## config.mk

```make
export PLATFORM = ihp-sg13g2
export DESIGN_NAME = hs_rr_arbiter
export DESIGN_NICKNAME = d
export VERILOG_FILES = /design/src/rtl/hs_rr_arbiter.sv
export SDC_FILE = /design/constraint.sdc
export NUM_CORES = 1
export LEC_CHECK = 0
export BUFFER_PORTS_ARGS = -buffer_cell sg13g2_buf_2
export CORE_MARGIN = 20
export CORE_UTILIZATION = 53
export CTS_CLUSTER_DIAMETER = 40
export DETAILED_ROUTE_END_ITERATION = 8
export HOLD_SLACK_MARGIN = 0.05
export PLACE_DENSITY = 0.81
export SLEW_MARGIN = 20
export SYNTH_ARGS = -nofsm -noshare
export SYNTH_HDL_FRONTEND = slang
export SYNTH_SLANG_ARGS = --single-unit
```

## constraint.sdc

```tcl
create_clock -name clk -period 1.5 [get_ports clk]
set_input_delay 0.15 -clock clk [delete_from_list [all_inputs] [get_ports clk]]
set_output_delay 0.15 -clock clk [all_outputs]
set_load 0.02 [all_outputs]
```

## src/rtl/hs_rr_arbiter.sv

```systemverilog
`default_nettype none
// ============================================================================
// Module   : hs_rr_arbiter
// Brief    : Round-robin packet arbiter that merges NUM_SRC valid/ready
//            streams onto one output through a two-entry main/skid buffer.
// Revision : 1.0
// ============================================================================
module hs_rr_arbiter #(
    parameter int WIDTH   = 8,
    parameter int NUM_SRC = 4,
    parameter int ID_W    = $clog2(NUM_SRC)
) (
    input  logic                     clk,
    input  logic                     s_rst,
    input  logic [NUM_SRC-1:0]       src_valid,
    input  logic [NUM_SRC*WIDTH-1:0] src_data,
    input  logic [NUM_SRC-1:0]       src_last,
    output logic [NUM_SRC-1:0]       src_ready,
    output logic                     dst_valid,
    output logic [WIDTH-1:0]         dst_data,
    output logic                     dst_last,
    output logic [ID_W-1:0]          dst_id,
    input  logic                     dst_ready
);

    localparam logic [0:0]      IDLE       = 1'b0;
    localparam logic [0:0]      LOCKED     = 1'b1;
    localparam logic [ID_W-1:0] C_LAST_SRC = ID_W'(NUM_SRC - 1);

    logic [0:0]       state_q,      state_d;
    logic [ID_W-1:0]  grant_q,      grant_d;
    logic [ID_W-1:0]  last_ptr_q,   last_ptr_d;

    logic             main_valid_q, main_valid_d;
    logic [WIDTH-1:0] main_data_q,  main_data_d;
    logic             main_last_q,  main_last_d;
    logic [ID_W-1:0]  main_id_q,    main_id_d;

    logic             skid_valid_q, skid_valid_d;
    logic [WIDTH-1:0] skid_data_q,  skid_data_d;
    logic             skid_last_q,  skid_last_d;
    logic [ID_W-1:0]  skid_id_q,    skid_id_d;

    logic             w_any_valid;
    logic [ID_W-1:0]  w_next_grant;
    int               w_dist;
    int               w_best_dist;
    logic             w_beat_valid;
    logic [WIDTH-1:0] w_beat_data;
    logic             w_beat_last;
    logic             w_ready_en;
    logic             w_accept;
    logic             w_drain;

    // Pick the valid source closest after last_ptr in circular order.
    always_comb begin
        w_any_valid  = 1'b0;
        w_next_grant = '0;
        w_best_dist  = NUM_SRC;
        w_dist       = 0;
        for (int i = 0; i < NUM_SRC; i++) begin
            w_dist = i - int'(last_ptr_q) - 1;
            if (w_dist < 0) begin
                w_dist = w_dist + NUM_SRC;
            end
            if (src_valid[i] && (w_dist < w_best_dist)) begin
                w_best_dist  = w_dist;
                w_next_grant = ID_W'(i);
                w_any_valid  = 1'b1;
            end
        end
    end

    always_comb begin
        w_beat_valid = 1'b0;
        w_beat_data  = '0;
        w_beat_last  = 1'b0;
        for (int i = 0; i < NUM_SRC; i++) begin
            if (grant_q == ID_W'(i)) begin
                w_beat_valid = src_valid[i];
                w_beat_data  = src_data[i*WIDTH +: WIDTH];
                w_beat_last  = src_last[i];
            end
        end
    end

    // Ready depends only on registered state, never on dst_ready.
    assign w_ready_en = (state_q == LOCKED) && !skid_valid_q;
    assign w_accept   = w_ready_en && w_beat_valid;
    assign w_drain    = main_valid_q && dst_ready;

    for (genvar gi = 0; gi < NUM_SRC; gi++) begin : g_ready
        assign src_ready[gi] = w_ready_en && (grant_q == ID_W'(gi));
    end

    always_comb begin
        state_d    = state_q;
        grant_d    = grant_q;
        last_ptr_d = last_ptr_q;
        case (state_q)
            IDLE: begin
                if (w_any_valid) begin
                    grant_d = w_next_grant;
                    state_d = LOCKED;
                end
            end
            LOCKED: begin
                if (w_accept && w_beat_last) begin
                    state_d    = IDLE;
                    last_ptr_d = grant_q;
                end
            end
            default: state_d = IDLE;
        endcase
    end

    always_comb begin
        main_valid_d = main_valid_q;
        main_data_d  = main_data_q;
        main_last_d  = main_last_q;
        main_id_d    = main_id_q;
        skid_valid_d = skid_valid_q;
        skid_data_d  = skid_data_q;
        skid_last_d  = skid_last_q;
        skid_id_d    = skid_id_q;
        if (w_drain) begin
            // A full skid blocks acceptance, so skid refill and accept never coincide.
            if (skid_valid_q) begin
                main_valid_d = 1'b1;
                main_data_d  = skid_data_q;
                main_last_d  = skid_last_q;
                main_id_d    = skid_id_q;
                skid_valid_d = 1'b0;
            end else if (w_accept) begin
                main_valid_d = 1'b1;
                main_data_d  = w_beat_data;
                main_last_d  = w_beat_last;
                main_id_d    = grant_q;
            end else begin
                main_valid_d = 1'b0;
            end
        end else if (w_accept) begin
            if (!main_valid_q) begin
                main_valid_d = 1'b1;
                main_data_d  = w_beat_data;
                main_last_d  = w_beat_last;
                main_id_d    = grant_q;
            end else begin
                skid_valid_d = 1'b1;
                skid_data_d  = w_beat_data;
                skid_last_d  = w_beat_last;
                skid_id_d    = grant_q;
            end
        end
    end

    always_ff @(posedge clk) begin
        if (s_rst) begin
            state_q      <= IDLE;
            grant_q      <= '0;
            last_ptr_q   <= C_LAST_SRC;
            main_valid_q <= 1'b0;
            main_data_q  <= '0;
            main_last_q  <= 1'b0;
            main_id_q    <= '0;
            skid_valid_q <= 1'b0;
            skid_data_q  <= '0;
            skid_last_q  <= 1'b0;
            skid_id_q    <= '0;
        end else begin
            state_q      <= state_d;
            grant_q      <= grant_d;
            last_ptr_q   <= last_ptr_d;
            main_valid_q <= main_valid_d;
            main_data_q  <= main_data_d;
            main_last_q  <= main_last_d;
            main_id_q    <= main_id_d;
            skid_valid_q <= skid_valid_d;
            skid_data_q  <= skid_data_d;
            skid_last_q  <= skid_last_d;
            skid_id_q    <= skid_id_d;
        end
    end

    assign dst_valid = main_valid_q;
    assign dst_data  = main_data_q;
    assign dst_last  = main_last_q;
    assign dst_id    = main_id_q;

endmodule
`default_nettype wire

```

After elaboration in Yosys (flattened, before gate mapping)
Cells that the tools add are included.
{ "op_classes": {"mux": 48, "n_eq_ne": 4, "n_lt_le_gt_ge": 8, "reduce_logical": 22, "bitwise_logic": 2, "addsub": 12} }
{ "op_table": {"columns": ["cell", "count"], "rows": [
  ["2-to-1 mux 32 bit", 7],
  ["< comparator 32 bit", 3],
  ["2-to-1 mux 8 bit", 9],
  ["< comparator 32 x 4 -> 1 bit (second input constant)", 1],
  ["2-to-1 mux 1 bit", 24],
  ["adder 4 x 4 -> 5 bit (second input constant)", 4],
  ["< comparator 4 x 1 -> 1 bit (second input constant)", 4],
  ["subtractor 3 x 2 -> 4 bit (second input constant)", 4],
  ["2-to-1 mux 2 bit", 7],
  ["logical AND 1 bit", 12],
  ["AND reduction 2 bit", 3],
  ["AND reduction 3 bit", 2],
  ["subtractor 1 x 2 -> 3 bit (first input constant)", 2],
  ["subtractor 2 x 2 -> 3 bit (first input constant)", 2],
  ["equality test 2 bit (second input constant)", 2],
  ["nonzero test 2 bit", 2],
  ["equality test 2 x 1 -> 1 bit (second input constant)", 1],
  ["logical NOT 2 bit", 1],
  ["!= test 2 x 1 -> 1 bit (second input constant)", 1],
  ["inverter 1 bit", 2],
  ["one-hot mux 1 bit (2 select lines)", 1],
  ["OR reduction 2 bit", 1],
  ["logical NOT 1 bit", 1]
]} }
{ "word_totals": {"register_bits": 29, "wordCells": 107, "input_bits": 43} }

Depth between registers and ports, before layout
Gate-level depths: netlist of run 1.
{ "depth": {"ltp_word": 18, "mapped_depth": 7, "mapped_depth_nobuf": 5} }

Worst setup path before layout of run 1
No wires, ideal clock.
{ "synth_timing": {"path_kind": "reg-to-reg", "from": "reg grant_q[0]", "to": "reg last_ptr_q[0]", "setup_time_ns": 0.120, "arrival_ns": 1.026, "path_buffers": 1, "path_stages_with_launch": 7, "path_slack_ns": 0.354, "cell_sequence": "dfrbpq_1 > buf_16 > mux2_1 > and3_2 > o21ai_1 > mux2_1 > or2_1"} }
{ "synth_between": {"elab_chain_len": 8} }
{ "synth_lines": {"columns": ["element", "line", "text"], "rows": [
  ["start, declared", "31", "logic [ID_W-1:0] grant_q, grant_d;"],
  ["start signal, assigned", "172", "grant_q <= grant_d;"],
  ["logical NOT 2 bit", "79", "if (grant_q == ID_W'(i)) begin"],
  ["2-to-1 mux 1 bit (4 in a row)", "79", null],
  ["logical AND 1 bit", "89", "assign w_accept = w_ready_en && w_beat_valid;"],
  ["logical AND 1 bit", "108", "if (w_accept && w_beat_last) begin"],
  ["AND reduction 2 bit (no source line)", null, null],
  ["end signal, assigned", "173", "last_ptr_q <= last_ptr_d;"],
  ["end, declared", "32", "logic [ID_W-1:0] last_ptr_q, last_ptr_d;"]
]} }
Parallel ways exist; a longest one is shown, timed or not.
A chain may end at the register's enable or synchronous reset.

Final worst setup path of run 1
{ "layout_timing": {"from": "reg grant_q[1]", "to": "reg main_data_q[7], in the netlist dst_data[7]"} }
{ "layout_between": {"elab_chain_len": 8} }
{ "layout_lines": {"columns": ["element", "line", "text"], "rows": [
  ["logical NOT 2 bit", "79", null],
  ["2-to-1 mux 8 bit / 2-to-1 mux 1 bit (equally long branches) (4 in a row)", "79", null],
  ["2-to-1 mux 8 bit, or another cell as far along", "143", "if (!main_valid_q) begin"],
  ["2-to-1 mux 8 bit, or another cell as far along", "142", "end else if (w_accept) begin"],
  ["2-to-1 mux 8 bit / AND reduction 3 bit (equally long branches)", null, null],
  ["end signal, assigned", "175", "main_data_q <= main_data_d;"],
  ["end, declared", "35", "logic [WIDTH-1:0] main_data_q, main_data_d;"]
]} }
Parallel ways exist; a longest one is shown, timed or not. The select of a mux whose other input is x is not followed.

==> results of run 1 <==
==> through the flow <==
step	std cells	setup slack, ns	cell area [µm²]
6_report	286	0.245	4150
5_1_grt	286	0.128	4150
4_1_cts	286	0.0922	4150
3_5_place_dp	274	0.200	4010
3_3_place_gp	274	0.225	4010
2_1_floorplan	213	0.354	3500
==> timing repair <==
item | in CTS | in global routing
setup buffers | 0 | 0
gates resized for setup | 0 | 1
endpoints found under the setup margin | 0 | 1
==> kinds of logic after synthesis <==
family	Yosys count	share of synthesized area
flops	29	0.430
buf+inv	19	0.0528
mux	23	0.181
compound gates	39	0.114
other cells	1	0.00220
simple gates	74	0.219
==> critical path, cell delays in order (launching register included) <==
cell and delay, ns:
dfrbpq_1 0.27, buf_2 0.22, mux4_1 0.27, mux2_1 0.13
nor3_1 0.16, nor3_2 0.07
==> Yosys cell counts (all sizes together), types with 5 or more instances <==
cell,instances,share of area
mux2,14,0.077
o21ai,6,0.016
buf,13,0.043
inv,6,0.0099
nand2,13,0.029
mux4,9,0.10
nor2,5,0.011
nand3,7,0.019
a21oi,29,0.081
nor3,19,0.074
nand2b,18,0.049
dfrbpq,29,0.43
==> state kept, by name (all words and copies together), names as in the netlist <==
| signal | flops |
|---|---|
| skid_id_q | 2 |
| state_q | 1 |
| dst_valid | 1 |
| skid_data_q | 8 |
| dst_last | 1 |
| dst_id | 2 |
| last_ptr_q | 2 |
| grant_q | 2 |
| skid_last_q | 1 |
| dst_data | 8 |
| skid_valid_q | 1 |
==> worst max path at each step <==
stage | startpoint | to | slack, ns | depth (start not counted)
after floorplan | grant_q[0]$_SDFFE_PP0P_ | last_ptr_q[0]$_SDFFE_PP1P_ | 0.35 | 6
after global placement | grant_q[0]$_SDFFE_PP0P_ | dst_data[0]$_SDFFE_PP0P_ | 0.22 | 6
after detailed placement | grant_q[0]$_SDFFE_PP0P_ | dst_data[3]$_SDFFE_PP0P_ | 0.20 | 5
after CTS | grant_q[0]$_SDFFE_PP0P_ | src_ready[0] | 0.09 | 5
after global routing | grant_q[0]$_SDFFE_PP0P_ | src_ready[3] | 0.13 | 5
final | grant_q[1]$_SDFFE_PP0P_ | dst_data[7]$_SDFFE_PP0P_ | 0.25 | 5
==> layer usage <==
| layer | share of wire | track usage |
|---|---|---|
| Metal2 | 0.54 | 0.176 |
| Metal3 | 0.44 | 0.106 |
| Metal4 | 0.017 | 0 |
| Metal5 | 0 | 0 |
==> power groups by stage <==
stage | sequential [W] | combinational, W | clock (W)
2_1_floorplan | 0.00115 | 0.000234 | 0
3_5_place_dp | 0.00114 | 0.000347 | 0
6_report | 0.00112 | 0.000348 | 0.000414
5_1_grt | 0.00113 | 0.000378 | 0.000459
4_1_cts | 0.00113 | 0.000347 | 0.000427
3_3_place_gp | 0.00113 | 0.000342 | 0
==> cell type report <==
type / count / share of cell area
multi-input cells: 136 / 0.409
flip-flops and latches: 29 / 0.342
repair buffers: 74 / 0.155
tie cells: 29 / 0.0507
clock buffers: 9 / 0.0314
inverters: 6 / 0.00786
clock inverters: 3 / 0.00393
==> impl_metrics.toml, run 1 <==
[timing]
timing.fmax_ghz = 0.797
rsz0062_at_grt = "false"
fin_crit_ns = 1.25
tightest_slew_ns = 0.271
finalSetupViolations = 0
max_slew_margin = 0.892
fin_crit_sh = 0.837
tns_ns = 0
drv_fanout = 0
maxSlewViolCount = 0
whs_ns = 0.105
hold_viol_final = 0
finClkSkew_ns = 0.00321

[worst_hold_path]
whs_endpoint = "dst_valid$_SDFFE_PP0P_"
worstHoldStart = "s_rst"
hold_depth = 2
hp-class = "in -> reg"

[layout]
layout-drive-gt1-share = 0.290
fill_cells = 293
multi_input_area_mm2 = 0.00170
mostFrequentLayoutCell = "buf_2"
antennaDiodeCount = 0
layout.area.seq_mm2 = 0.00142
mostFrequentLayoutCells = "buf_2, dfrbpq_1, tiehi, a21oi_1, nand2b_1"
fin_nets = 328
finish.utilization = 0.698
area_growth_pct = 25.9

[clocking]
clock_sinks = 29
htreeDepth = 3
clockBufferDepth = 2
clk-insertion-delay-late_ns = 0.22
cts_hold_buf = 0
root_buffer = "buf_4"
path_clk_slew_ns = 0.04
cts_tree = "built"
cts_made_buffers = 9

[logic_synthesis]
avgSynthCellArea_um2 = 17.8
synth_cells = 185
synth.distinct_cells = 25
ys_ff_latch = 29
syn_area_mm2 = 0.00330
ys_warn_count = 1
ys.flop_type = "dfrbpq_1"
ys_seq_area_frac = 0.430

[setup_path]
rr_endpoint = "dst_data[7]$_SDFFE_PP0P_"
regToRegSetupSlack_ns = 0.25
criticalPathCategory = "reg -> reg"
cp.arrival_ns = 1.35
cp-start-kind = "flip-flop"
worstRegToRegCells = 5
cp-end-kind = "flip-flop"
path_max_fanout = 8
r2r-start = "grant_q[1]$_SDFFE_PP0P_"
cp.required_ns = 1.59

[placement]
io_buffers = 58
finalWeightedCongestion = 0.558
hpwl_um = 5430

[detailed_routing]
firstDrtPassIters = 4
drt_iter0_drc = 37
vias = 1559
wl_metal3_um = 2940
drtAntennaViolNets = 0
metal4_length_um = 117
drc = 0
wl_metal2_um = 3640
wire_per_inst_um = 23.4
wl_um = 6700
vias_per_cell = 5.45

[floorplan]
start_util = 0.555
dieArea_mm2 = 0.0141
coreArea_mm2 = 0.00595
fp.dieH_um = 119
fp-row-count = 20
pin_count = 59
num_tap_cells = 0
die_w_um = 119

[global_route]
overflow = 0
grt_pass1_vias = 1640
grt_max_degree = 9
track_usage = 0.0684
antenna_found_initial = 0
grt_pass1_wl_um = 10300

[job]
drv_cap = 0

[pwr]
ir_drop_mv = 2.83
power.density_mw_per_mm2 = 454
p_sw_frac = 0.203
leakagePower_nw = 134
intPower_w = 0.00150
p_sw_w = 0.000383
seqPwrFrac = 0.596
clockPowerShare = 0.219
power_w = 0.00189
p_comb_frac = 0.184

[run_status]
outcome = "complete, no violations"
Power figures use the tool's default switching activity.
==> run 2, diff against run 1 <==
==> constraint.sdc (replaced) <==
create_clock -name clk -period 1.18 [get_ports clk]
set_input_delay 0.118 -clock clk [delete_from_list [all_inputs] [get_ports clk]]
set_output_delay 0.118 -clock clk [all_outputs]
set_load 0.02 [all_outputs]
==> run 2 against run 1 <==
Worst hold slack got worse by 0.024 ns. First-iteration DRC count is 78% higher. Clock skew grew 0.0013 ns. Sequential power rose by 28%. Fmax increased by 11%. Power rose by 29%. Via count grew 3.9%. Non-clock buffer count is 11 higher. Critical path type unchanged. Largest cell class unchanged. Largest power group unchanged. Highest routed layer unchanged.
==> impl_metrics.toml, run 2 (synthesis results as in run 1) <==
[layout]
layout-drive-gt1-share = 0.300
antennaDiodeCount = 0
area_growth_pct = 29.9
mostFrequentLayoutCells = "buf_2, tiehi, a21oi_1, dfrbpq_1, buf_1"
mostFrequentLayoutCell = "buf_2"
fin_nets = 339

[pwr]
seqPwrFrac = 0.587
intPower_w = 0.00193
p_sw_w = 0.000494
p_comb_frac = 0.196
clockPowerShare = 0.217
power.density_mw_per_mm2 = 566
p_sw_frac = 0.204
ir_drop_mv = 7.44
leakagePower_nw = 126

[global_route]
grt_max_degree = 9
track_usage = 0.0696
overflow = 0
grt_pass1_wl_um = 10700
grt_pass1_vias = 1748
antenna_found_initial = 0

[detailed_routing]
vias_per_cell = 5.45
wl_um = 6980
drt_iter0_drc = 66
drc = 0
vias = 1620
drtAntennaViolNets = 0
firstDrtPassIters = 4
wire_per_inst_um = 23.5

[timing]
max_slew_margin = 0.909
fin_crit_sh = 0.959
maxSlewViolCount = 0
tns_ns = 0
setup_slack_ns = 0.0483
tightest_slew_ns = 0.229
timing.fmax_ghz = 0.884
rsz0062_at_grt = "true"
fin_crit_ns = 1.13
finalSetupViolations = 0
finClkSkew_ns = 0.00456
hold_viol_final = 0
drv_fanout = 0

[setup_path]
path_buf_inv = 2
path_max_fanout = 6
worstRegToRegCells = 6
cp.arrival_ns = 1.24
cp_slowest_cell = "mux4_1"
cp-end-kind = "flip-flop"
path_cells = "buf_4 > mux4_1 > o21ai_1 > buf_2 > mux2_1 > or2_1"
critPathTopFamily = "multiplexers"
cp.required_ns = 1.29
regToRegSetupSlack_ns = 0.05
rr_endpoint = "last_ptr_q[0]$_SDFFE_PP1P_"
r2r-start = "grant_q[0]$_SDFFE_PP0P_"
cpPeakStageDelay_ns = 0.25
cp-start-kind = "flip-flop"
criticalPathCategory = "reg -> reg"

[floorplan]
start_util = 0.555
fp-row-count = 20
num_tap_cells = 0
fp.dieH_um = 119
dieArea_mm2 = 0.0141
die_w_um = 119
coreArea_mm2 = 0.00595
pin_count = 59

[clocking]
path_clk_slew_ns = 0.04
cts_tree = "built"
htreeDepth = 3
root_buffer = "buf_4"
cts_hold_buf = 0
clk-insertion-delay-late_ns = 0.22
cts_made_buffers = 9
clock_sinks = 29
clockBufferDepth = 2

[placement]
preCtsSetupSlack_ns = 0.0199
finalWeightedCongestion = 0.560
hpwl_um = 5500
io_buffers = 58

[worst_hold_path]
whs_endpoint = "dst_last$_SDFFE_PP0P_"
hold_depth = 2
worstHoldStart = "s_rst"
hp-class = "in -> reg"

[job]
drv_cap = 0

[run_status]
outcome = "complete, no violations"
## run 2: repair_timing
action | CTS | global route
setup buffers | 0 | 5
gates resized for setup | 0 | 3
endpoints found under the setup margin | 0 | 18
## run 2: per-layer routing
metal,vias up,GRT usage,wire [µm],share of wire
Metal5,-,0,0,0
Metal4,0,0,132,0.019
Metal3,20,0.109,2970,0.43
Metal2,711,0.179,3880,0.56
Metal1,889,-,-,-
## run 2: power by group through the flow
stage          clock, W  sequential (W)  combinational [W]
3_5_place_dp          0         0.00144           0.000465
2_1_floorplan         0         0.00146           0.000297
5_1_grt        0.000587         0.00143           0.000515
3_3_place_gp          0         0.00143           0.000459
4_1_cts        0.000540         0.00142           0.000467
6_report       0.000526         0.00143           0.000476
## run 2: worst max-delay path by stage
stage                                  from                          end  slack, ns  depth (start not counted)
finish              grant_q[0]$_SDFFE_PP0P_   last_ptr_q[0]$_SDFFE_PP1P_       0.05                          6
global route             state_q$_SDFF_PP0_  skid_data_q[1]$_SDFFE_PP0P_      -0.04                          6
CTS                 grant_q[0]$_SDFFE_PP0P_   last_ptr_q[0]$_SDFFE_PP1P_      0.008                          5
detailed placement  grant_q[0]$_SDFFE_PP0P_   last_ptr_q[0]$_SDFFE_PP1P_       0.02                          5
global placement    grant_q[0]$_SDFFE_PP0P_   last_ptr_q[0]$_SDFFE_PP1P_       0.05                          5
floorplan           grant_q[0]$_SDFFE_PP0P_   last_ptr_q[0]$_SDFFE_PP1P_       0.03                          6
## run 2: stage by stage
step | cell area, µm² | hold slack, ns | std cells | util | total power (W)
after detailed placement | 4080 | 0.290 | 280 | 0.686 | 0.00190
final | 4290 | 0.0810 | 297 | 0.720 | 0.00243
after floorplan | 3500 | 0.240 | 213 | - | 0.00175
after global placement | 4080 | 0.288 | 280 | 0.686 | 0.00189
after CTS | 4230 | 0.0687 | 292 | 0.711 | 0.00243
after global routing | 4290 | 0.0655 | 297 | 0.720 | 0.00253
## run 2: layout make-up
type                            instances  area [µm²]
Inverter                                6        32.7
Multi-Input combinational cell        136        1700
Clock buffer                            9         131
Timing Repair Buffer                   85         775
Sequential cell                        29        1420
Clock inverter                          3        16.3
Fill cell                             300        1670
Tie cell                               29         210
==> run 3, diff against run 2 <==
--- a/config.mk
+++ b/config.mk
@@ -5,13 +5,14 @@
 export SDC_FILE = /design/constraint.sdc
 export NUM_CORES = 1
 export LEC_CHECK = 0
+export ABC_AREA = 1
 export BUFFER_PORTS_ARGS = -buffer_cell sg13g2_buf_2
 export CORE_MARGIN = 20
-export CORE_UTILIZATION = 53
+export CORE_UTILIZATION = 55
 export CTS_CLUSTER_DIAMETER = 40
 export DETAILED_ROUTE_END_ITERATION = 8
 export HOLD_SLACK_MARGIN = 0.05
-export PLACE_DENSITY = 0.81
+export PLACE_DENSITY = 0.82
 export SLEW_MARGIN = 20
 export SYNTH_ARGS = -nofsm -noshare
 export SYNTH_HDL_FRONTEND = slang
==> run 3 against run 2 <==
Worst hold slack better by 0.016 ns. Clock skew is 0.0016 ns higher. Via count is 24% higher. Global-route usage is 0.066 points lower.
==> impl_metrics.toml, run 3 <==
[run_status]
outcome = "complete, no violations"

[global_route]
grt_busiest_layer = "Metal2"
metal3_usage = 0.123
grt_max_degree = 9
track_usage = 0.0689
grt_pass1_vias = 2120
grt_pass1_wl_um = 11900
grt_use_metal2 = 0.157
overflow = 0
antenna_found_initial = 0
grt.metal4_usage = 0

[floorplan]
dieArea_mm2 = 0.0151
coreArea_mm2 = 0.00655
fp.dieH_um = 123
die_w_um = 123
pin_count = 59
start_util = 0.579
num_tap_cells = 0
fp-row-count = 21

[logic_synthesis]
syn_area_mm2 = 0.00380
ys.flop_type = "dfrbpq_1"
ys_ff_latch = 29
avgSynthCellArea_um2 = 12.7
synth_top_cells_by_area = "dfrbpq_1, nand2_1, nor2_1"
synth_commonest_cells = "nand2_1, inv_1, nor2_1"
synth.distinct_cells = 23
ys_warn_count = 1
ys_seq_area_frac = 0.374
synth_cells = 298
synth.top_cell.area_share = 0.374
yosysTopAreaCell = "dfrbpq_1"
synth_most_common_cell = "nand2_1"

[clocking]
cts_made_buffers = 9
clock_sinks = 29
cts_tree = "built"
root_buffer = "buf_4"
htreeDepth = 3
clk-insertion-delay-late_ns = 0.22
clockBufferDepth = 2
path_clk_slew_ns = 0.04
cts_hold_buf = 0

[detailed_routing]
wl_um = 7520
vias_per_cell = 4.88
drtAntennaViolNets = 0
drc = 0
wire_per_inst_um = 18.3
vias = 2010
firstDrtPassIters = 6
drt_iter0_drc = 74

[layout]
layout.area.seq_mm2 = 0.00142
layout-drive-gt1-share = 0.320
fill_cells = 321
area_growth_pct = 26.1
mostFrequentLayoutCell = "buf_2"
multi_input_area_mm2 = 0.00189
fin_nets = 454
antennaDiodeCount = 0
mostFrequentLayoutCells = "buf_2, nand2_1, inv_1, nor2_1, tiehi"

[pwr]
power.density_mw_per_mm2 = 524
leakagePower_nw = 140
clockPowerShare = 0.210
ir_drop_mv = 4.13
seqPwrFrac = 0.573
p_comb_frac = 0.218
p_sw_w = 0.000557
power_w = 0.00251
intPower_w = 0.00195
p_sw_frac = 0.222

[timing]
drv_fanout = 0
tightest_slew_ns = 0.231
finClkSkew_ns = 0.00615
whs_ns = 0.0969
tns_ns = 0
finalSetupViolations = 0
fin_crit_sh = 0.957
hold_viol_final = 0
rsz0062_at_grt = "true"
fin_crit_ns = 1.13
maxSlewViolCount = 0
timing.fmax_ghz = 0.886
max_slew_margin = 0.908

[setup_path]
path_max_fanout = 6
cp.required_ns = 1.27
cp-start-kind = "flip-flop"
criticalPathCategory = "reg -> reg"
cp-end-kind = "flip-flop"
cp.arrival_ns = 1.22

[worst_hold_path]
hp-class = "in -> reg"

[job]
drv_cap = 0

[placement]
io_buffers = 58
finalWeightedCongestion = 0.606
hpwl_um = 5980
==> run 3: changes by cell type after synthesis, sizes merged, moves of 16 or more <==
cell,delta
nor2,+47
o21ai,+16
inv,+42
nand2,+49
nor2b,+26
nand2b,-18
a21oi,-18
==> run 3: kinds of logic after synthesis <==
| kind of cell | after synthesis | share of synthesized area |
|---|---|---|
| AO/OA/AOI/OAI | 33 | 0.0803 |
| buffers and inverters | 60 | 0.134 |
| flip-flops | 29 | 0.374 |
| other | 1 | 0.00191 |
| AND/OR/NAND/NOR | 175 | 0.410 |
==> run 3: what timing repair did <==
item	CTS	global route
setup endpoints to repair	7	17
setup buffers	0	6
resized for setup	6	12
endpoints found under the hold margin	0	0
pin swaps	0	2
==> run 3: cell type report <==
cell class              instances  area share
clock buffers                   9      0.0273
clock inverters                 3     0.00341
inverters                      48      0.0595
multi-input cells             208       0.394
flip-flops and latches         29       0.298
tie cells                      29      0.0440
repair buffers                 86       0.174
==> run 3: final timing paths <==
kind                                  start                   endpoint  slack, ns  depth (start not counted)
setup / recovery    grant_q[0]$_SDFFE_PP0P_   dst_data[5]$_SDFFE_PP0P_       0.05                         12
hold / removal                        s_rst   skid_last_q$_SDFFE_PP0P_        0.1                          2
setup reg to reg    grant_q[0]$_SDFFE_PP0P_   dst_data[5]$_SDFFE_PP0P_       0.05                         12
hold reg to reg   skid_valid_q$_SDFFE_PP0P_  skid_valid_q$_SDFFE_PP0P_       0.30                          2
==> run 3: worst max-delay path, cell delays in order (launching register included) <==
cell and delay (ns):
dfrbpq_2 0.21, buf_8 0.09, inv_8 0.03, nand2_2 0.03, nor2b_2 0.03, nor2_2 0.08
nand2_2 0.06, nand3_1 0.05, buf_4 0.11, nand2_2 0.08, buf_8 0.11, nand2_1 0.04
nor2b_1 0.09
==> run 3: power groups by stage <==
stage          Combinational (W)  Clock [W]  Sequential, W
3_3_place_gp            0.000495          0        0.00145
5_1_grt                 0.000602   0.000579        0.00144
3_5_place_dp            0.000503          0        0.00145
6_report                0.000545   0.000525        0.00144
2_1_floorplan           0.000337          0        0.00147
4_1_cts                 0.000510   0.000540        0.00144
==> run 3: layer usage <==
metal	part of all wire	routed length (µm)
Metal3	0.50	3750
Metal5	0	0
Metal4	0.020	151
Metal2	0.48	3620
==> run 3: per-stage QoR <==
step	setup WS, ns	cell area (µm²)	utilization	instances
finish	0.0512	4780	0.730	412
global route	-0.0215	4780	0.730	412
CTS	0.0197	4680	0.713	406
detailed placement	-0.0270	4510	0.689	394
global placement	-0.0405	4510	0.689	394
floorplan	0.136	4000	-	326
